The PDK used here is IHP SG13G2 with a modified .lib file: the timing, capacitance and power values were changed, while the .lef, .gds and wire RC files are unchanged. All results below are for the modified .lib, and differ from what the original PDK gives.

<file path="src/rtl/byte_encode_ctrl.sv">
// ByteEncode_d packing controller: accepts d-bit coefficients, packs them
// little-endian into a small bit accumulator and streams out bytes with backpressure.
module byte_encode_ctrl #(
  parameter int N_COEFFS = 256,
  parameter int D_MAX    = 12,
  parameter int COEFF_W  = 12
) (
  input  logic               clk_i,
  input  logic               rst_i,
  input  logic               start_i,
  input  logic [3:0]         d_i,
  input  logic [COEFF_W-1:0] coeff_i,
  input  logic               coeff_valid_i,
  output logic               coeff_ready_o,
  output logic [7:0]         byte_o,
  output logic               byte_valid_o,
  input  logic               byte_ready_i,
  output logic               byte_last_o,
  output logic               busy_o,
  output logic               done_o,
  output logic               err_o
);

  localparam int ACC_W     = D_MAX + 7;
  localparam int MAX_BYTES = N_COEFFS * D_MAX / 8;
  localparam int CC_W      = $clog2(N_COEFFS + 1);
  localparam int BC_W      = $clog2(MAX_BYTES + 1);
  localparam int BIT_W     = $clog2(ACC_W + 1);

  typedef enum logic {
    IDLE = 1'b0,
    PACK = 1'b1
  } state_t;

  state_t            state_q, state_d;
  logic              done_q, done_d;
  logic              err_q, err_d;
  logic [ACC_W-1:0]  acc_q;
  logic [BIT_W-1:0]  bit_cnt_q;
  logic [CC_W-1:0]   coeff_cnt_q;
  logic [BC_W-1:0]   byte_cnt_q;
  logic [3:0]        d_q;
  logic              start_ok;
  logic              accept;
  logic              pop;

  // Keep only the low d bits of a coefficient, widened to the accumulator.
  function automatic logic [ACC_W-1:0] mask_coeff(input logic [COEFF_W-1:0] c,
                                                  input logic [3:0] d);
    logic [ACC_W-1:0] mask;
    mask = (ACC_W'(1) << d) - ACC_W'(1);
    return ACC_W'(c) & mask;
  endfunction

  // Index of the final byte of an operation: N_COEFFS*d/8 - 1.
  function automatic logic [BC_W-1:0] final_byte_idx(input logic [3:0] d);
    logic [31:0] nbytes;
    nbytes = (32'(N_COEFFS) * 32'(d)) >> 3;
    return BC_W'(nbytes - 32'd1);
  endfunction

  function automatic logic d_legal(input logic [3:0] d);
    return (d != 4'd0) && (32'(d) <= 32'(D_MAX));
  endfunction

  always_ff @(posedge clk_i) begin
    if (rst_i) begin
      state_q <= IDLE;
      done_q  <= 1'b0;
      err_q   <= 1'b0;
    end else begin
      state_q <= state_d;
      done_q  <= done_d;
      err_q   <= err_d;
    end
  end

  always_comb begin
    state_d       = state_q;
    done_d        = 1'b0;
    err_d         = 1'b0;
    start_ok      = 1'b0;
    coeff_ready_o = 1'b0;
    byte_valid_o  = 1'b0;
    byte_last_o   = 1'b0;
    busy_o        = 1'b0;
    case (state_q)
      IDLE: begin
        if (start_i) begin
          if (d_legal(d_i)) begin
            start_ok = 1'b1;
            state_d  = PACK;
          end else begin
            err_d = 1'b1;
          end
        end
      end
      PACK: begin
        busy_o        = 1'b1;
        // Ready and valid split on bit_cnt, so accept and pop never coincide.
        coeff_ready_o = (coeff_cnt_q < CC_W'(N_COEFFS)) && (bit_cnt_q < BIT_W'(8));
        byte_valid_o  = (bit_cnt_q >= BIT_W'(8));
        byte_last_o   = byte_valid_o && (byte_cnt_q == final_byte_idx(d_q));
        if (byte_valid_o && byte_ready_i && byte_last_o) begin
          state_d = IDLE;
          done_d  = 1'b1;
        end
      end
      default: state_d = IDLE;
    endcase
  end

  assign accept = coeff_ready_o && coeff_valid_i;
  assign pop    = byte_valid_o && byte_ready_i;
  assign byte_o = acc_q[7:0];
  assign done_o = done_q;
  assign err_o  = err_q;

  always_ff @(posedge clk_i) begin
    if (rst_i) begin
      acc_q       <= '0;
      bit_cnt_q   <= '0;
      coeff_cnt_q <= '0;
      byte_cnt_q  <= '0;
      d_q         <= '0;
    end else if (start_ok) begin
      acc_q       <= '0;
      bit_cnt_q   <= '0;
      coeff_cnt_q <= '0;
      byte_cnt_q  <= '0;
      d_q         <= d_i;
    end else if (accept) begin
      acc_q       <= acc_q | (mask_coeff(coeff_i, d_q) << bit_cnt_q);
      bit_cnt_q   <= bit_cnt_q + BIT_W'(d_q);
      coeff_cnt_q <= coeff_cnt_q + CC_W'(1);
    end else if (pop) begin
      acc_q       <= acc_q >> 8;
      bit_cnt_q   <= bit_cnt_q - BIT_W'(8);
      byte_cnt_q  <= byte_cnt_q + BC_W'(1);
    end
  end

endmodule
</file>
<file path="config.mk">
export PLATFORM = ihp-sg13g2
export DESIGN_NAME = byte_encode_ctrl
export DESIGN_NICKNAME = d
export VERILOG_FILES = /design/src/rtl/byte_encode_ctrl.sv
export SDC_FILE = /design/constraint.sdc
export NUM_CORES = 1
export LEC_CHECK = 0
export ABC_AREA = 1
export CORE_MARGIN = 20
export CORE_UTILIZATION = 57
export DETAILED_ROUTE_END_ITERATION = 10
export DONT_BUFFER_PORTS = 1
export LIB_FILES = /design/modified/sg13g2_stdcell_typ_1p20V_25C.lib
export PLACE_DENSITY = 0.85
export SYNTH_ARGS = -nofsm -noshare
export SYNTH_HDL_FRONTEND = slang
export SYNTH_SLANG_ARGS = --single-unit
</file>
<file path="constraint.sdc">
create_clock -name clk_i -period 2.19 [get_ports clk_i]
set_input_delay 0.1095 -clock clk_i [delete_from_list [all_inputs] [get_ports clk_i]]
set_output_delay 0.1095 -clock clk_i [all_outputs]
set_load 0.02 [all_outputs]
</file>
<file path="ihp-sg13g2_excerpts/config.mk">
# From ihp-sg13g2/config.mk (excerpt)
# A value set with ?= is a default, which the design's own settings replace.
export DONT_USE_CELLS += \
sg13g2_lgcp_1 \
sg13g2_sighold \
sg13g2_slgcp_1 \
sg13g2_dfrbp_2
export IO_PLACER_V ?= Metal2
export IO_PLACER_H ?= Metal3
export MIN_ROUTING_LAYER    ?= Metal2
export MAX_ROUTING_LAYER    ?= Metal5
</file>
<file path="ihp-sg13g2_excerpts/tech.lef">
# From ihp-sg13g2/lef/sg13g2_tech.lef (excerpt)
LAYER Metal1
  TYPE ROUTING ;
  DIRECTION HORIZONTAL ;
  PITCH 0.42 ;
  WIDTH 0.16 ;
END Metal1
LAYER Metal2
  TYPE ROUTING ;
  DIRECTION VERTICAL ;
  PITCH 0.48 ;
  WIDTH 0.20 ;
END Metal2
LAYER Metal3
  TYPE ROUTING ;
  DIRECTION HORIZONTAL ;
  PITCH 0.42 ;
  WIDTH 0.20 ;
END Metal3
LAYER Metal4
  TYPE ROUTING ;
  DIRECTION VERTICAL ;
  PITCH 0.48 ;
  WIDTH 0.20 ;
END Metal4
LAYER Metal5
  TYPE ROUTING ;
  DIRECTION HORIZONTAL ;
  PITCH 0.42 ;
  WIDTH 0.20 ;
END Metal5
# From ihp-sg13g2/lef/sg13g2_stdcell.lef (excerpt)
SITE CoreSite
  CLASS CORE ;
  SIZE 0.48 BY 3.78 ;
END CoreSite
</file>
<file path="ihp-sg13g2_excerpts/setRC.tcl">
# From ihp-sg13g2/setRC.tcl (excerpt)
# Resistance in kohm and capacitance in pF, per um of wire. Final timing uses extracted values instead.
set_layer_rc -layer Metal2 -resistance 2.53519E-03 -capacitance 1.69121E-04
set_layer_rc -layer Metal3 -resistance 1.54329E-03 -capacitance 1.82832E-04
set_layer_rc -layer Metal4 -resistance 6.31424E-04 -capacitance 1.66454E-04
set_layer_rc -layer Metal5 -resistance 6.84051E-04 -capacitance 8.57431E-05
set_wire_rc -signal -resistance 2.07259E-03 -capacitance 1.73072E-04
set_wire_rc -clock -resistance 2.48603E-03 -capacitance 1.44812E-04
</file>
<file path="ihp-sg13g2_excerpts/modified/cells.lib">
/* Modified .lib (not the original IHP SG13G2 values) */
/* Excerpt of the modified library that the flow read. It holds, for a selection of cell families,
   the type with the most instances after synthesis (run 1). It also covers part of the worst setup
   path after layout (run 1). Delay tables are given for some arcs of that path, cut to the rows and
   columns near its slews and loads. Of an arc's conditions, only those that set its delay on the
   path are kept. The other tables are samples, cut to their first index points. Everything else is
   left out. */
/* /design/modified/sg13g2_stdcell_typ_1p20V_25C.lib (modified) */
library (sg13g2_stdcell_typ_1p20V_25C) {
  delay_model : table_lookup;
  capacitive_load_unit (1,pf);
  leakage_power_unit : "1pW";
  time_unit : "1ns";
  voltage_unit : "1V";
  nom_voltage : 1.2;
  power_lut_template (POWER_7x7ds1) {
    variable_1 : input_transition_time;
    variable_2 : total_output_net_capacitance;
  }
  lu_table_template (TIMING_DELAY_7x7ds1) {
    variable_1 : input_net_transition;
    variable_2 : total_output_net_capacitance;
  }
  power_lut_template (passive_POWER_7x1ds1) {
    variable_1 : input_transition_time;
  }
  cell (sg13g2_a21oi_1) {
    area : 9.072;
    cell_leakage_power : 119.056;
    pin (Y) {
      direction : "output";
      function : "!((A1*A2)+B1)";
      timing () {
        related_pin : "A1";
        timing_sense : negative_unate;
        timing_type : combinational;
        cell_rise (TIMING_DELAY_7x7ds1) {
          index_1 ("0.0186, 0.0966");
          index_2 ("0.001, 0.0234, 0.039");
          values ( \
            "0.0619215, 0.235888, 0.354732", \
            "0.0958951, 0.278734, 0.398137" \
          );
        }
      }
    }
    pin (A1) {
      direction : "input";
      capacitance : 0.00421949;
    }
    pin (A2) {
      direction : "input";
      capacitance : 0.00426929;
    }
    pin (B1) {
      direction : "input";
      capacitance : 0.00402961;
    }
  }
  cell (sg13g2_and3_1) {
    area : 12.7008;
    cell_leakage_power : 187.727;
    pin (X) {
      direction : "output";
      function : "(A*B*C)";
      timing () {
        related_pin : "A";
        timing_sense : positive_unate;
        timing_type : combinational;
        cell_rise (TIMING_DELAY_7x7ds1) {
          index_1 ("0.0186, 0.0966, 0.174");
          index_2 ("0.001, 0.0234");
          values ( \
            "0.116871, 0.21516", \
            "0.15821, 0.257163", \
            "0.188304, 0.289253" \
          );
        }
      }
    }
    pin (A) {
      direction : "input";
      capacitance : 0.00339786;
    }
    pin (B) {
      direction : "input";
      capacitance : 0.00336931;
    }
    pin (C) {
      direction : "input";
      capacitance : 0.00338012;
    }
  }
  cell (sg13g2_buf_1) {
    area : 7.2576;
    cell_leakage_power : 88.2536;
    pin (X) {
      direction : "output";
      function : "A";
      timing () {
        related_pin : "A";
        timing_sense : positive_unate;
        timing_type : combinational;
        cell_rise (TIMING_DELAY_7x7ds1) {
          index_1 ("0.0186, 0.0966, 0.174");
          index_2 ("0.001, 0.0234");
          values ( \
            "0.0616291, 0.142991", \
            "0.102888, 0.185043", \
            "0.128697, 0.211766" \
          );
        }
      }
    }
    pin (A) {
      direction : "input";
      capacitance : 0.00251236;
    }
  }
  cell (sg13g2_dfrbpq_1) {
    area : 48.9888;
    cell_leakage_power : 515.621;
    pin (Q) {
      direction : "output";
      function : "IQ";
    }
    pin (CLK) {
      direction : "input";
      capacitance : 0.00296356;
      internal_power () {
        rise_power (passive_POWER_7x1ds1) {
          index_1 ("0.0186, 0.0966");
          values ( \
            "0.0118201, 0.0114067" \
          );
        }
      }
    }
    pin (D) {
      direction : "input";
      capacitance : 0.00151899;
    }
    pin (RESET_B) {
      direction : "input";
      capacitance : 0.00544273;
    }
    ff (IQ,IQN) {
      clear : "RESET_B'";
      clocked_on : "CLK";
      next_state : "D";
    }
  }
  cell (sg13g2_dfrbpq_2) {
    area : 50.8032;
    pin (Q) {
      direction : "output";
      function : "IQ";
      timing () {
        related_pin : "CLK";
        timing_sense : non_unate;
        timing_type : rising_edge;
        cell_fall (TIMING_DELAY_7x7ds1) {
          index_1 ("0.0186, 0.0966");
          index_2 ("0.001, 0.0468");
          values ( \
            "0.265206, 0.364379", \
            "0.324953, 0.424012" \
          );
        }
      }
    }
    pin (CLK) {
      direction : "input";
      capacitance : 0.00297359;
    }
    pin (D) {
      direction : "input";
      capacitance : 0.00152291;
    }
    pin (RESET_B) {
      direction : "input";
      capacitance : 0.00548987;
    }
    ff (IQ,IQN) {
      clear : "RESET_B'";
      clocked_on : "CLK";
      next_state : "D";
    }
  }
  cell (sg13g2_inv_1) {
    area : 5.4432;
    cell_leakage_power : 79.384;
    pin (Y) {
      direction : "output";
      function : "!(A)";
      timing () {
        related_pin : "A";
        timing_sense : negative_unate;
        timing_type : combinational;
        cell_rise (TIMING_DELAY_7x7ds1) {
          index_1 ("0.0966, 0.174");
          index_2 ("0.001, 0.0234");
          values ( \
            "0.0406301, 0.129927", \
            "0.0504485, 0.164251" \
          );
        }
      }
    }
    pin (A) {
      direction : "input";
      capacitance : 0.0031542;
    }
  }
  cell (sg13g2_mux2_1) {
    area : 18.144;
    cell_leakage_power : 302.997;
    pin (X) {
      direction : "output";
      function : "(!S*A0)+(S*A1)";
      timing () {
        related_pin : "A0";
        timing_sense : positive_unate;
        timing_type : combinational;
        cell_rise (TIMING_DELAY_7x7ds1) {
          index_1 ("0.0186, 0.0966, 0.174");
          index_2 ("0.001, 0.0234");
          values ( \
            "0.0676534, 0.128128", \
            "0.0980647, 0.158824", \
            "0.118759, 0.180283" \
          );
        }
      }
    }
    pin (A0) {
      direction : "input";
      capacitance : 0.00275274;
    }
    pin (A1) {
      direction : "input";
      capacitance : 0.00285576;
    }
    pin (S) {
      direction : "input";
      capacitance : 0.00499981;
    }
  }
  cell (sg13g2_nand2_1) {
    area : 7.2576;
    cell_leakage_power : 56.8719;
    pin (Y) {
      direction : "output";
      function : "!(A*B)";
      internal_power () {
        related_pin : "B";
        rise_power (POWER_7x7ds1) {
          index_1 ("0.0186, 0.0966");
          index_2 ("0.001, 0.0234");
          values ( \
            "0.00232096, 0.00249651", \
            "0.00213945, 0.00233454" \
          );
        }
      }
    }
    pin (A) {
      direction : "input";
      capacitance : 0.00415574;
    }
    pin (B) {
      direction : "input";
      capacitance : 0.00428849;
    }
  }
  cell (sg13g2_nand3_1) {
    area : 9.072;
    pin (Y) {
      direction : "output";
      function : "!(A*B*C)";
      timing () {
        related_pin : "A";
        timing_sense : negative_unate;
        timing_type : combinational;
        cell_fall (TIMING_DELAY_7x7ds1) {
          index_1 ("0.0186, 0.0966");
          index_2 ("0.001, 0.0234");
          values ( \
            "0.0615014, 0.25234", \
            "0.0971888, 0.303913" \
          );
        }
      }
      timing () {
        related_pin : "C";
        timing_sense : negative_unate;
        timing_type : combinational;
        cell_fall (TIMING_DELAY_7x7ds1) {
          index_1 ("0.0186, 0.0966, 0.174");
          index_2 ("0.001, 0.0234");
          values ( \
            "0.0800115, 0.269518", \
            "0.11605, 0.313268", \
            "0.139845, 0.350256" \
          );
        }
      }
    }
    pin (A) {
      direction : "input";
      capacitance : 0.00414687;
    }
    pin (B) {
      direction : "input";
      capacitance : 0.00433367;
    }
    pin (C) {
      direction : "input";
      capacitance : 0.00429;
    }
  }
  cell (sg13g2_nor2_1) {
    area : 7.2576;
    cell_leakage_power : 89.5574;
    pin (Y) {
      direction : "output";
      function : "!(A+B)";
      timing () {
        related_pin : "B";
        timing_sense : negative_unate;
        timing_type : combinational;
        cell_rise (TIMING_DELAY_7x7ds1) {
          index_1 ("0.0186, 0.0966");
          index_2 ("0.001, 0.0234, 0.039");
          values ( \
            "0.0549377, 0.26022, 0.399864", \
            "0.0903934, 0.314941, 0.454741" \
          );
        }
      }
    }
    pin (A) {
      direction : "input";
      capacitance : 0.00325353;
    }
    pin (B) {
      direction : "input";
      capacitance : 0.00312339;
    }
  }
  cell (sg13g2_o21ai_1) {
    area : 9.072;
    cell_leakage_power : 148.169;
    pin (Y) {
      direction : "output";
      function : "!((A1+A2)*B1)";
      timing () {
        related_pin : "A1";
        timing_sense : negative_unate;
        timing_type : combinational;
        cell_rise (TIMING_DELAY_7x7ds1) {
          index_1 ("0.0186, 0.0966, 0.174");
          index_2 ("0.001, 0.0234, 0.039");
          values ( \
            "0.0728572, 0.243753, 0.360773", \
            "0.10393, 0.279075, 0.396402", \
            "0.124134, 0.309304, 0.427061" \
          );
        }
      }
      internal_power () {
        related_pin : "B1";
        rise_power (POWER_7x7ds1) {
          index_1 ("0.0186, 0.0966, 0.174");
          index_2 ("0.001, 0.0234");
          values ( \
            "0.00165709, 0.00215961", \
            "0.00150703, 0.00192866", \
            "0.00165211, 0.00178712" \
          );
        }
      }
    }
    pin (A1) {
      direction : "input";
      capacitance : 0.00431558;
    }
    pin (A2) {
      direction : "input";
      capacitance : 0.00427597;
    }
    pin (B1) {
      direction : "input";
      capacitance : 0.00410833;
    }
  }
  cell (sg13g2_or2_1) {
    area : 9.072;
    cell_leakage_power : 72.3838;
    pin (X) {
      direction : "output";
      function : "(A+B)";
      timing () {
        related_pin : "A";
        timing_sense : positive_unate;
        timing_type : combinational;
        cell_rise (TIMING_DELAY_7x7ds1) {
          index_1 ("0.0186, 0.0966");
          index_2 ("0.001, 0.0234");
          values ( \
            "0.0496027, 0.10766", \
            "0.0823068, 0.140825" \
          );
        }
      }
    }
    pin (A) {
      direction : "input";
      capacitance : 0.00251812;
    }
    pin (B) {
      direction : "input";
      capacitance : 0.00234306;
    }
  }
  cell (sg13g2_tiehi) {
    area : 7.2576;
    cell_leakage_power : 58.0661;
    pin (L_HI) {
      direction : "output";
      function : "1";
    }
  }
  cell (sg13g2_xnor2_1) {
    area : 14.5152;
    cell_leakage_power : 212.296;
    pin (Y) {
      direction : "output";
      function : "!(A^B)";
    }
    pin (A) {
      direction : "input";
      capacitance : 0.00702724;
    }
    pin (B) {
      direction : "input";
      capacitance : 0.00636039;
    }
  }
  cell (sg13g2_xor2_1) {
    area : 14.5152;
    pin (X) {
      direction : "output";
      function : "(A^B)";
      timing () {
        related_pin : "B";
        timing_sense : positive_unate;
        timing_type : combinational;
        when : "!A";
        cell_fall (TIMING_DELAY_7x7ds1) {
          index_1 ("0.0966, 0.174, 0.3294, 0.6408");
          index_2 ("0.001, 0.0234");
          values ( \
            "0.125639, 0.195478", \
            "0.149445, 0.221041", \
            "0.183195, 0.258285", \
            "0.227655, 0.310383" \
          );
        }
      }
    }
    pin (A) {
      direction : "input";
      capacitance : 0.00718159;
    }
    pin (B) {
      direction : "input";
      capacitance : 0.00641951;
    }
  }
}
</file>
Results with the modified .lib:
Use of the excerpt's cells after synthesis (run 1)
{"cell": "nand2_1", "count": 79, "area_um2": 573.4}
{"cell": "inv_1", "count": 77, "area_um2": 419.1}
{"cell": "o21ai_1", "count": 57, "area_um2": 517.1}
{"cell": "dfrbpq_1", "count": 49, "area_um2": 2400.5}
{"cell": "a21oi_1", "count": 31, "area_um2": 281.2}
{"cell": "mux2_1", "count": 26, "area_um2": 471.7}
{"cell": "buf_1", "count": 22, "area_um2": 159.7}
{"cell": "nor2_1", "count": 17, "area_um2": 123.4}
{"cell": "nand3_1", "count": 12, "area_um2": 108.9}
{"cell": "and3_1", "count": 7, "area_um2": 88.9}
{"cell": "xnor2_1", "count": 6, "area_um2": 87.1}
{"cell": "xor2_1", "count": 6, "area_um2": 87.1}
{"cell": "or2_1", "count": 2, "area_um2": 18.1}
{"cell": "tiehi", "count": 1, "area_um2": 7.3}
{"cell": "other types (14)", "count": 52, "area_um2": 562.5}
{"cell": "all cells", "count": 444, "area_um2": 5905.9}

Slew, load and delay along the final worst setup path (run 1)
With extracted wires. A load is pins plus wire; the timer also models wire resistance, so a delay can differ from the table's value at that load.
{"block": "layout_launch", "path_type": "reg2reg", "launch_clock_arrival_ns": 0.3075}
{"cell": "dfrbpq_2", "arc": "CLK -> Q", "edge_in_out": "rise -> fall", "input_wire_delay_ns": 0.0000, "in_slew_ns": 0.0637, "output_load_pF": 0.0137, "arc_delay_ns": 0.3271}
{"cell": "nor2_2", "arc": "A -> Y", "edge_in_out": "fall -> rise", "input_wire_delay_ns": 0.0002, "in_slew_ns": 0.0542, "output_load_pF": 0.0179, "arc_delay_ns": 0.1596}
{"cell": "nand4_1", "arc": "A -> Y", "edge_in_out": "rise -> fall", "input_wire_delay_ns": 0.0003, "in_slew_ns": 0.1437, "output_load_pF": 0.0136, "arc_delay_ns": 0.2858}
{"cell": "inv_2", "arc": "A -> Y", "edge_in_out": "fall -> rise", "input_wire_delay_ns": 0.0001, "in_slew_ns": 0.2645, "output_load_pF": 0.0269, "arc_delay_ns": 0.1301}
{"cell": "nand2_2", "arc": "A -> Y", "edge_in_out": "rise -> fall", "input_wire_delay_ns": 0.0002, "in_slew_ns": 0.1106, "output_load_pF": 0.0155, "arc_delay_ns": 0.1267}
{"cell": "nor2_2", "arc": "A -> Y", "edge_in_out": "fall -> rise", "input_wire_delay_ns": 0.0001, "in_slew_ns": 0.0977, "output_load_pF": 0.0178, "arc_delay_ns": 0.1838}
{"cell": "nand3_1", "arc": "C -> Y", "edge_in_out": "rise -> fall", "input_wire_delay_ns": 0.0003, "in_slew_ns": 0.1452, "output_load_pF": 0.0089, "arc_delay_ns": 0.2035}
{"cell": "inv_1", "arc": "A -> Y", "edge_in_out": "fall -> rise", "input_wire_delay_ns": 0.0001, "in_slew_ns": 0.1487, "output_load_pF": 0.0059, "arc_delay_ns": 0.0702}
{"cell": "nand3_1", "arc": "A -> Y", "edge_in_out": "rise -> fall", "input_wire_delay_ns": 0.0000, "in_slew_ns": 0.0546, "output_load_pF": 0.0122, "arc_delay_ns": 0.1772}
{"cell": "xor2_1", "arc": "B -> X", "edge_in_out": "fall -> fall", "input_wire_delay_ns": 0.0001, "in_slew_ns": 0.1753, "output_load_pF": 0.0037, "arc_delay_ns": 0.1582}
{"cell": "nor2_1", "arc": "B -> Y", "edge_in_out": "fall -> rise", "input_wire_delay_ns": 0.0000, "in_slew_ns": 0.0767, "output_load_pF": 0.0018, "arc_delay_ns": 0.0890}
{"block": "layout_path_end", "t_arrival_ns": 2.2204, "t_required_ns": 2.3028, "slack_ns": 0.0824}

Results with the modified .lib:
==> flow_metrics.py, run 1 <==
metrics = {
    "outcome": {
        "status": "finished clean",
    },
    "power_and_ir_drop": {
        "share_comb_of_total_power_pct": 12.7,
        "leakagePower_nw": 234,
        "switchingPower_mw": 0.405,
        "internal-power_mw": 1.59,
        "seqPwrFrac_pct": 67.0,
        "power-per-cell-area_nw_per_um2": 297,
        "clockPowerShare_pct": 20.3,
        "vdd_drop_max_uv": 3550,
        "swShare_pct": 20.3,
    },
    "placed_design": {
        "gp_congestion": 0.534,
        "hpwl_um": 9170,
        "placed_cells": 497,
        "portBuffers": 0,
        "placed_area_sq_um": 6280,
    },
    "timing": {
        "hold_viol_final": 0,
        "skew_ps": 8.91,
        "finalCriticalPeriod_ps": 2110,
        "worst_pin_slew_ps": 529,
        "setup_viol": 0,
        "slew_viol_final": 0,
        "min_period_over_period_pct": 96.2,
        "fmax_mhz": 474,
        "max_slew_margin_pct": 78.9,
        "rsz0062_at_grt": "true",
        "drv_fanout": 0,
    },
    "yosys": {
        "synth_seq_cells": 49,
        "synth_compound_area_share_pct": 14.5,
        "synth_seq_area_share_pct": 40.6,
        "yosys.area.top_type": "dfrbpq_1",
        "ys_warn_count": 1,
        "syn_avg_cell_area_sq_um": 13.3,
        "synth_comb_area_leader": "simple AND/OR/NAND/NOR gates",
        "synth_area_leaders": "dfrbpq_1 41%, nand2_1 9.7%, o21ai_1 8.8%",
        "synth_ff_type": "dfrbpq_1",
        "synth_area_sq_um": 5910,
        "synthXorXnorAreaFrac_pct": 2.95,
        "synth_cell_types": 28,
        "synthMuxAreaShare_pct": 7.99,
        "syn_inst": 444,
        "synth-simple-area-share_pct": 22.2,
        "synth_top_area_share_pct": 40.6,
    },
    "critical_path": {
        "cp.required_ps": 2300,
        "reg2reg_depth": 10,
        "worstPathMaxFanout": 5,
        "reg2reg_slack_ps": 80,
        "startpoint": "bit_cnt_q[4]",
        "cp_num_buf_inv": 2,
        "worst-setup-path-type": "register to register",
        "critical_path_cell_count": 10,
        "r2r-start": "bit_cnt_q[4]",
        "slowest_delay_ps": 330,
        "reg2reg_to": "coeff_cnt_q[6]",
        "critPathCaptureType": "register",
        "cpMaxStageDelayCell": "dfrbpq_2",
        "cpLargestDelayFamily": "simple AND/OR/NAND/NOR gates",
        "worstPathArrival_ps": 2220,
        "crit_chain": "nor2_2, nand4_1, inv_2, nand2_2, nor2_2, nand3_1, inv_1, nand3_1, xor2_1, nor2_1",
        "worst_setup_path_start_kind": "register",
    },
    "route": {
        "wirelength_um": 11700,
        "drtIter0Drc": 216,
        "ant_nets": 0,
        "wl_metal4_um": 777,
        "vias": 3110,
        "first_pass_iters": 4,
        "viasPerCell": 5.77,
        "drcViolationCount": 0,
        "wl_metal2_um": 6060,
        "routedWlPerCell_um": 21.8,
        "metal3_length_um": 4910,
    },
    "hold_path": {
        "min_from": "byte_ready_i",
        "whs_endpoint": "done_o",
        "holdPathStages": 4,
        "hold_class": "input pin to register",
    },
    "floorplanning": {
        "coreArea_sq_um": 9950,
        "num_io_pins": 35,
        "initial_core_util_pct": 59.3,
        "die_h_um": 142,
        "row_count": 26,
        "die_area_sq_um": 20100,
        "fp.dieW_um": 142,
        "tap_cells": 0,
    },
    "cells_and_area": {
        "mostFrequentLayoutCells": "83 x inv_1, 78 x nand2_1, 57 x o21ai_1, 49 x tiehi, 43 x dfrbpq_1",
        "syn2layout_area_growth_pct": 14.0,
        "drive_gt1_share_pct": 7.05,
        "final_cells": 539,
        "fin_area_sq_um": 6740,
        "final_nets": 555,
        "layout_commonest_cell": "inv_1",
        "insertedDiodeCount": 0,
    },
    "clocking": {
        "htreeDepth": 3,
        "clk_pin_slew_ps": 60,
        "cts_buffers": 9,
        "insertion_delay_ps": 310,
        "clk_path_buf_depth": 2,
        "cts_root_buf": "buf_4",
        "cts.sinks": 49,
        "cts_tree": "done",
    },
    "grt": {
        "grt_pass1_wl_um": 17800,
        "grt_overflow": 0,
        "grt_max_degree": 9,
        "antenna_found_initial": 0,
        "grtUsageTotal_pct": 7.92,
        "grt_pass1_vias": 2921,
    },
    "run": {
        "max_cap_viol_count": 0,
    },
}
## area by class of cell
cell class,instances,area (sq um)
flip-flops and latches,49,2410
multi-input cells,288,2830
fillers,489,3220
inverters,79,439
clock inverters,7,38.1
repair buffers,58,530
tie cells,49,356
clock buffers,9,131
## through the flow
| step | setup TNS, ps | hold WS [ps] | total power [mW] | setup slack [ps] | utilization [%] |
|---|---|---|---|---|---|
| final | 0 | 30.2 | 2.00 | 82.4 | 67.7 |
| after global routing | -369 | 34.9 | 2.07 | -82.2 | 67.7 |
| after CTS | 0 | 7.63 | 1.99 | 39.3 | 66.2 |
| after detailed placement | 0 | 214 | 1.59 | 26.9 | 63.1 |
| after global placement | 0 | 208 | 1.58 | 127 | 63.0 |
| after floorplan | -57.5 | 201 | 1.54 | -57.5 | - |
## per-layer routing
layer / vias to the layer above / track usage, % / share of wire, %
Metal5: - / 0 / 0
Metal4: 0 / 0.0943 / 6.6
Metal3: 128 / 11.8 / 42
Metal2: 1401 / 21.0 / 52
Metal1: 1581 / - / -
## worst min-delay path, stage by stage
cell      delay, ps
nand2_1          40
inv_1            50
nand2b_1         60
inv_1            30
## cells by family after synthesis
kind of cell / after synthesis
and+or+nand+nor: 158
muxes: 26
other: 1
DFF: 49
xor gates and xnor gates: 12
AOI/OAI and AO/OA: 92
buffers and inverters: 106
## synthesized netlist by cell type, types with 2 or more instances
library cell and count:
nand2_1 79, inv_1 77, o21ai_1 57, dfrbpq_1 49, a21oi_1 31, mux2_1 26, buf_1 22, nand2b_1 20
nor2_1 17, nand3_1 12, and3_1 7, nor3_1 6, xnor2_1 6, xor2_1 6, a221oi_1 4, nor2_2 4
buf_8 3, buf_2 2, inv_2 2, nand2_2 2, nand4_1 2, nor2b_1 2, nor4_1 2, or2_1 2
## what timing repair did
action	4_1_cts	5_1_grt
pin swaps	2	10
setup buffers	4	15
endpoints found under the hold margin	5	1
gates resized for setup	2	7
setup endpoints to repair	2	23
hold buffers	6	1
## worst max path at each step
stage                          end
finish              coeff_cnt_q[6]
floorplan            byte_cnt_q[8]
global route        coeff_cnt_q[6]
detailed placement  coeff_cnt_q[6]
global placement         acc_q[17]
CTS                    byte_last_o
## state kept, by name, indices dropped and copies added, names as in the netlist
signal / cells
done_o: 1
d_q: 4
state_q: 1
acc_q: 19
bit_cnt_q: 5
byte_cnt_q: 9
coeff_cnt_q: 9
err_o: 1
## power groups by stage
stage / sequential [mW] / clock (mW) / combinational, mW
2_1_floorplan: 1.35 / 0 / 0.192
3_3_place_gp: 1.36 / 0 / 0.221
3_5_place_dp: 1.36 / 0 / 0.228
4_1_cts: 1.34 / 0.411 / 0.240
5_1_grt: 1.34 / 0.450 / 0.276
6_report: 1.34 / 0.405 / 0.255
No activity file was read; power rests on OpenSTA's default activity.
==> inputs of run 2 (changes only) <==
--- a/config.mk
+++ b/config.mk
@@ -11,7 +11,7 @@
 export DETAILED_ROUTE_END_ITERATION = 10
 export DONT_BUFFER_PORTS = 1
 export LIB_FILES = /design/modified/sg13g2_stdcell_typ_1p20V_25C.lib
-export PLACE_DENSITY = 0.85
+export PLACE_DENSITY_LB_ADDON = 0.1
 export SYNTH_ARGS = -nofsm -noshare
 export SYNTH_HDL_FRONTEND = slang
 export SYNTH_SLANG_ARGS = --single-unit
Results with the modified .lib:
==> flow_metrics.py, run 2 (synthesized netlist as in run 1, its figures left out) <==
metrics = {
    "route": {
        "viasPerCell": 5.54,
        "first_pass_iters": 4,
        "ant_nets": 0,
        "drtIter0Drc": 202,
        "drcViolationCount": 0,
        "vias": 2941,
        "metal3_length_um": 4330,
        "wl_metal4_um": 553,
        "routedWlPerCell_um": 21.1,
        "wl_metal2_um": 6330,
        "wirelength_um": 11200,
    },
    "cells_and_area": {
        "final_cells": 531,
        "final_nets": 547,
        "reg_top3": "acc_q: 19 flops, byte_cnt_q: 9 flops, coeff_cnt_q: 9 flops",
        "mostFrequentLayoutCells": "82 x inv_1, 78 x nand2_1, 57 x o21ai_1, 49 x tiehi, 45 x dfrbpq_1",
        "layout_commonest_cell": "inv_1",
        "largest_register_ff_count": 19,
        "syn2layout_area_growth_pct": 12.9,
        "drive_gt1_share_pct": 6.21,
        "insertedDiodeCount": 0,
        "registers.top_by_ff_count": "acc_q",
    },
    "timing": {
        "fin_ws_ps": 89.3,
        "setup_viol": 0,
        "fmax_mhz": 476,
        "hold_viol_final": 0,
        "max_slew_margin_pct": 76.9,
        "slew_viol_final": 0,
        "finalCriticalPeriod_ps": 2100,
        "worst_pin_slew_ps": 578,
        "drv_fanout": 0,
        "min_period_over_period_pct": 95.9,
        "final.setup.tns_ps": 0,
        "skew_ps": 12.9,
        "rsz0062_at_grt": "true",
    },
    "grt": {
        "grt_max_degree": 9,
        "grt_overflow": 0,
        "grtUsageTotal_pct": 8.03,
        "antenna_found_initial": 0,
        "grt_pass1_vias": 2921,
        "grt_pass1_wl_um": 18200,
    },
    "power_and_ir_drop": {
        "clockPowerShare_pct": 20.5,
        "leakagePower_nw": 229,
        "vdd_drop_max_uv": 5880,
        "swShare_pct": 20.2,
        "seqPwrFrac_pct": 67.1,
        "switchingPower_mw": 0.404,
        "share_comb_of_total_power_pct": 12.4,
        "internal-power_mw": 1.59,
        "fin_total_pwr_mw": 2.00,
        "power-per-cell-area_nw_per_um2": 299,
    },
    "clocking": {
        "insertion_delay_ps": 310,
        "cts_buffers": 9,
        "cts_root_buf": "buf_4",
        "clk_pin_slew_ps": 70,
        "cts_tree": "done",
        "htreeDepth": 3,
        "clk_path_buf_depth": 2,
        "cts.sinks": 49,
    },
    "outcome": {
        "status": "finished clean",
    },
    "floorplanning": {
        "initial_core_util_pct": 59.3,
        "die_h_um": 142,
        "row_count": 26,
        "fp.dieW_um": 142,
        "tap_cells": 0,
        "die_area_sq_um": 20100,
        "num_io_pins": 35,
        "coreArea_sq_um": 9950,
    },
    "critical_path": {
        "critical_path_cell_count": 9,
        "worst-setup-path-type": "register to register",
        "slowest_delay_ps": 330,
        "cp.required_ps": 2310,
        "reg2reg_depth": 9,
        "crit_chain": "nor2_2, nand4_1, inv_2, nand2_2, nor2_2, nand3_1, buf_1, o21ai_1, and3_1",
        "cp_num_buf_inv": 2,
        "worst_setup_path_start_kind": "register",
        "worst_path_most_repeated_cell": "nor2_2",
        "critPathCaptureType": "register",
        "cpMaxStageDelayCell": "dfrbpq_2",
        "worstPathMaxFanout": 6,
        "worstPathArrival_ps": 2220,
        "cpLargestDelayFamily": "simple AND/OR/NAND/NOR gates",
    },
    "placed_design": {
        "hpwl_um": 9200,
        "placed_cells": 501,
        "gp_congestion": 0.523,
        "portBuffers": 0,
        "place_ws_ps": 97.7,
    },
    "run": {
        "max_cap_viol_count": 0,
    },
    "hold_path": {
        "hold_class": "input pin to register",
        "holdPathStages": 3,
    },
}
-- run 2: cell count changes in the layout (fill, tap and decap cells not counted) --
cell      previous run  this run
inv_2                2         3
dfrbpq_2             6         4
buf_1               40        36
buf_2                8         4
dfrbpq_1            43        45
inv_1               83        82
-- run 2: power groups by stage --
stage / registers [mW] / clock network, mW / logic, mW
finish: 1.34 / 0.409 / 0.248
floorplan: 1.35 / 0 / 0.192
global placement: 1.36 / 0 / 0.226
global route: 1.34 / 0.461 / 0.272
detailed placement: 1.36 / 0 / 0.230
CTS: 1.34 / 0.421 / 0.239
-- run 2: what timing repair did --
| action | in CTS | in global routing |
|---|---|---|
| gates cloned | 0 | 0 |
| pin swaps | 0 | 5 |
| setup buffers | 0 | 7 |
| endpoints found under the setup margin | 1 | 21 |
| hold buffers | 6 | 1 |
| endpoints found under the hold margin | 5 | 1 |
| resized for setup | 2 | 5 |
-- run 2: routing by layer --
metal   up-vias  global-route usage, %  part of all wire, %
Metal3       80                   10.9                   39
Metal2     1295                   22.5                   56
Metal1     1566                      -                    -
Metal5        -                      0                    0
Metal4        0                  0.283                  4.9
-- run 2: cell type report --
class / count / area (sq um)
repair buffers: 50 / 464
fillers: 525 / 3290
flip-flops and latches: 49 / 2410
inverters: 79 / 441
clock inverters: 7 / 38.1
tie cells: 49 / 356
multi-input cells: 288 / 2830
clock buffers: 9 / 131
-- run 2: worst min-delay path: stages --
cell and delay, ps:
inv_1 30, nand2_1 80, o21ai_1 60
-- run 2: final timing paths --
check,start,to,slack [ps]
max,bit_cnt_q[4],coeff_cnt_q[5],90
min,rst_i,state_q,30
max reg2reg,bit_cnt_q[4],coeff_cnt_q[5],90
min reg2reg,coeff_cnt_q[3],coeff_cnt_q[3],500
-- run 2: through the flow --
step	utilization [%]	area [sq um]	hold WS, ps
after floorplan	-	6260	201
after global placement	63.4	6310	207
after detailed placement	63.4	6310	206
after CTS	66.2	6590	7.83
after global routing	67.0	6670	14.0
final	67.0	6670	28.6
==> inputs of run 3 (changes only) <==
--- a/config.mk
+++ b/config.mk
@@ -5,11 +5,11 @@
 export SDC_FILE = /design/constraint.sdc
 export NUM_CORES = 1
 export LEC_CHECK = 0
-export ABC_AREA = 1
 export CORE_MARGIN = 20
 export CORE_UTILIZATION = 57
 export DETAILED_ROUTE_END_ITERATION = 10
 export DONT_BUFFER_PORTS = 1
+export GPL_ROUTABILITY_DRIVEN = 0
 export LIB_FILES = /design/modified/sg13g2_stdcell_typ_1p20V_25C.lib
 export PLACE_DENSITY_LB_ADDON = 0.1
 export SYNTH_ARGS = -nofsm -noshare
Results with the modified .lib:
==> flow_metrics.py, run 3 <==
metrics = {
    "outcome": {
        "status": "finished clean",
    },
    "floorplanning": {
        "die_h_um": 140,
        "num_io_pins": 35,
        "fp.dieW_um": 140,
        "initial_core_util_pct": 60.5,
        "row_count": 25,
        "die_area_sq_um": 19600,
        "tap_cells": 0,
        "coreArea_sq_um": 9430,
    },
    "yosys": {
        "synth_ff_type": "dfrbpq_1",
        "synth_seq_area_share_pct": 42.0,
        "netlist_top_cells_count": "52 x nor2_1, 49 x dfrbpq_1, 39 x o21ai_1",
        "yosys.area.top_type": "dfrbpq_1",
        "syn_inst": 395,
        "synth_seq_cells": 49,
        "synth_area_leaders": "dfrbpq_1 42%, nor2_1 6.6%, o21ai_1 6.2%",
        "synth_top_area_share_pct": 42.0,
        "syn_avg_cell_area_sq_um": 14.5,
        "synth_most_common_cell": "nor2_1",
        "synth_area_sq_um": 5710,
        "synth_cell_types": 34,
        "ys_warn_count": 1,
    },
    "critical_path": {
        "slowest_delay_ps": 440,
        "critPathCaptureType": "register",
        "worst-setup-path-type": "register to register",
        "cpMaxStageDelayCell": "dfrbpq_1",
        "cp.required_ps": 2230,
        "worstPathMaxFanout": 8,
        "worstPathArrival_ps": 2070,
        "worst_setup_path_start_kind": "register",
        "crit_chain": "buf_2, buf_1, nand2_1, o21ai_1, a221oi_1, nor4_1",
    },
    "clocking": {
        "cts_tree": "done",
        "cts.sinks": 49,
        "cts_root_buf": "buf_4",
        "cts_buffers": 9,
        "clk_path_buf_depth": 2,
        "insertion_delay_ps": 310,
        "clk_pin_slew_ps": 70,
        "post-cts-setup-buffers": 0,
        "htreeDepth": 3,
    },
    "power_and_ir_drop": {
        "vdd_drop_max_uv": 3670,
        "leakagePower_nw": 214,
        "power-per-cell-area_nw_per_um2": 300,
    },
    "timing": {
        "slew_viol_final": 0,
        "skew_ps": 5.16,
        "rsz0062_at_grt": "false",
        "max_slew_margin_pct": 76.1,
        "final.setup.tns_ps": 0,
        "drv_fanout": 0,
        "min_period_over_period_pct": 92.6,
        "finalCriticalPeriod_ps": 2030,
        "worst_pin_slew_ps": 598,
        "hold_viol_final": 0,
        "setup_viol": 0,
        "fmax_mhz": 493,
    },
    "cells_and_area": {
        "mostFrequentLayoutCells": "51 x nor2_1, 49 x tiehi, 48 x dfrbpq_1, 39 x o21ai_1",
        "largest_register_ff_count": 19,
        "registers.top_by_ff_count": "acc_q",
        "layout_commonest_cell": "nor2_1",
        "final_cells": 474,
        "final_nets": 490,
        "reg_top3": "acc_q: 19 flops, byte_cnt_q: 9 flops, coeff_cnt_q: 9 flops",
        "finalCoreUtilization_pct": 67.5,
        "insertedDiodeCount": 0,
        "drive_gt1_share_pct": 5.27,
        "syn2layout_area_growth_pct": 11.4,
    },
    "route": {
        "first_pass_iters": 4,
        "vias": 2840,
        "wl_metal4_um": 441,
        "wl_metal2_um": 5990,
        "ant_nets": 0,
        "routedWlPerCell_um": 23.7,
        "wirelength_um": 11300,
        "drcViolationCount": 0,
        "drtIter0Drc": 194,
        "metal3_length_um": 4820,
        "viasPerCell": 5.99,
    },
    "grt": {
        "grt_pass1_wl_um": 17900,
        "antenna_found_initial": 0,
        "grt_pass1_vias": 2823,
        "grt_overflow": 0,
        "grtUsageTotal_pct": 7.98,
        "grt_max_degree": 9,
    },
    "run": {
        "max_cap_viol_count": 0,
    },
    "hold_path": {
        "hold_class": "input pin to register",
    },
    "placed_design": {
        "placed_cells": 452,
        "hpwl_um": 8970,
        "portBuffers": 0,
    },
}
## run 3: where the power goes
group	switching, mW	internal [mW]
clock network	0.212	0.183
logic	0.116	0.0720
registers	0.0168	1.31
## run 3: repair_timing
action / CTS / global route
resized for setup: 0 / 3
endpoints found under the hold margin: 7 / 0
hold buffers: 6 / 0
endpoints found under the setup margin: 0 / 2
## run 3: final timing paths
| check | from | to | slack, ps | cells after the start |
|---|---|---|---|---|
| setup reg to reg | bit_cnt_q[1] | acc_q[16] | 160 | 6 |
| hold reg to reg | coeff_cnt_q[8] | coeff_cnt_q[8] | 490 | 2 |
| hold / removal | start_i | err_o | 40 | 2 |
| setup / recovery | bit_cnt_q[1] | acc_q[16] | 160 | 6 |
## run 3: stage by stage
| step | setup WS, ps | cell area (sq um) | power (mW) | hold WS, ps |
|---|---|---|---|---|
| after floorplan | 230 | 6060 | 1.49 | 207 |
| after global placement | 240 | 6090 | 1.52 | 214 |
| after detailed placement | 191 | 6090 | 1.52 | 217 |
| after CTS | 99.9 | 6350 | 1.92 | 20.1 |
| after global routing | 0.100 | 6360 | 1.97 | 23.0 |
| final | 162 | 6360 | 1.91 | 38.4 |
## run 3: worst max-delay path: cells and delay by family, from the launching register on
family | cells | cell delay, ps
flip-flops | 1 | 440
AO/OA/AOI/OAI | 2 | 380
AND/OR/NAND/NOR | 2 | 450
buffers and inverters | 2 | 480
## run 3: cells by family (layout without fill, tap and decap cells)
logic type	count (synthesis)	after routing	synth area share, %
XOR/XNOR	28	28	7.12
multiplexers	8	8	2.54
other	1	49	0.127
buffers and inverters	48	79	6.74
AO/OA/AOI/OAI	85	85	15.0
AND/OR/NAND/NOR	176	176	26.5
flip-flops	49	49	42.0
## run 3: final cells by class
type | count | area [sq um]
fillers | 498 | 3070
multi-input cells | 297 | 2930
flip-flops and latches | 49 | 2400
repair buffers | 49 | 434
tie cells | 49 | 356
clock buffers | 9 | 131
inverters | 14 | 76.2
clock inverters | 7 | 38.1
## run 3: metal layers
| layer | vias up | track usage (%) | part of all wire, % |
|---|---|---|---|
| Metal1 | 1478 | - | - |
| Metal2 | 1283 | 20.7 | 53 |
| Metal3 | 79 | 12.1 | 43 |
| Metal4 | 0 | 0.215 | 3.9 |
| Metal5 | - | 0 | 0 |
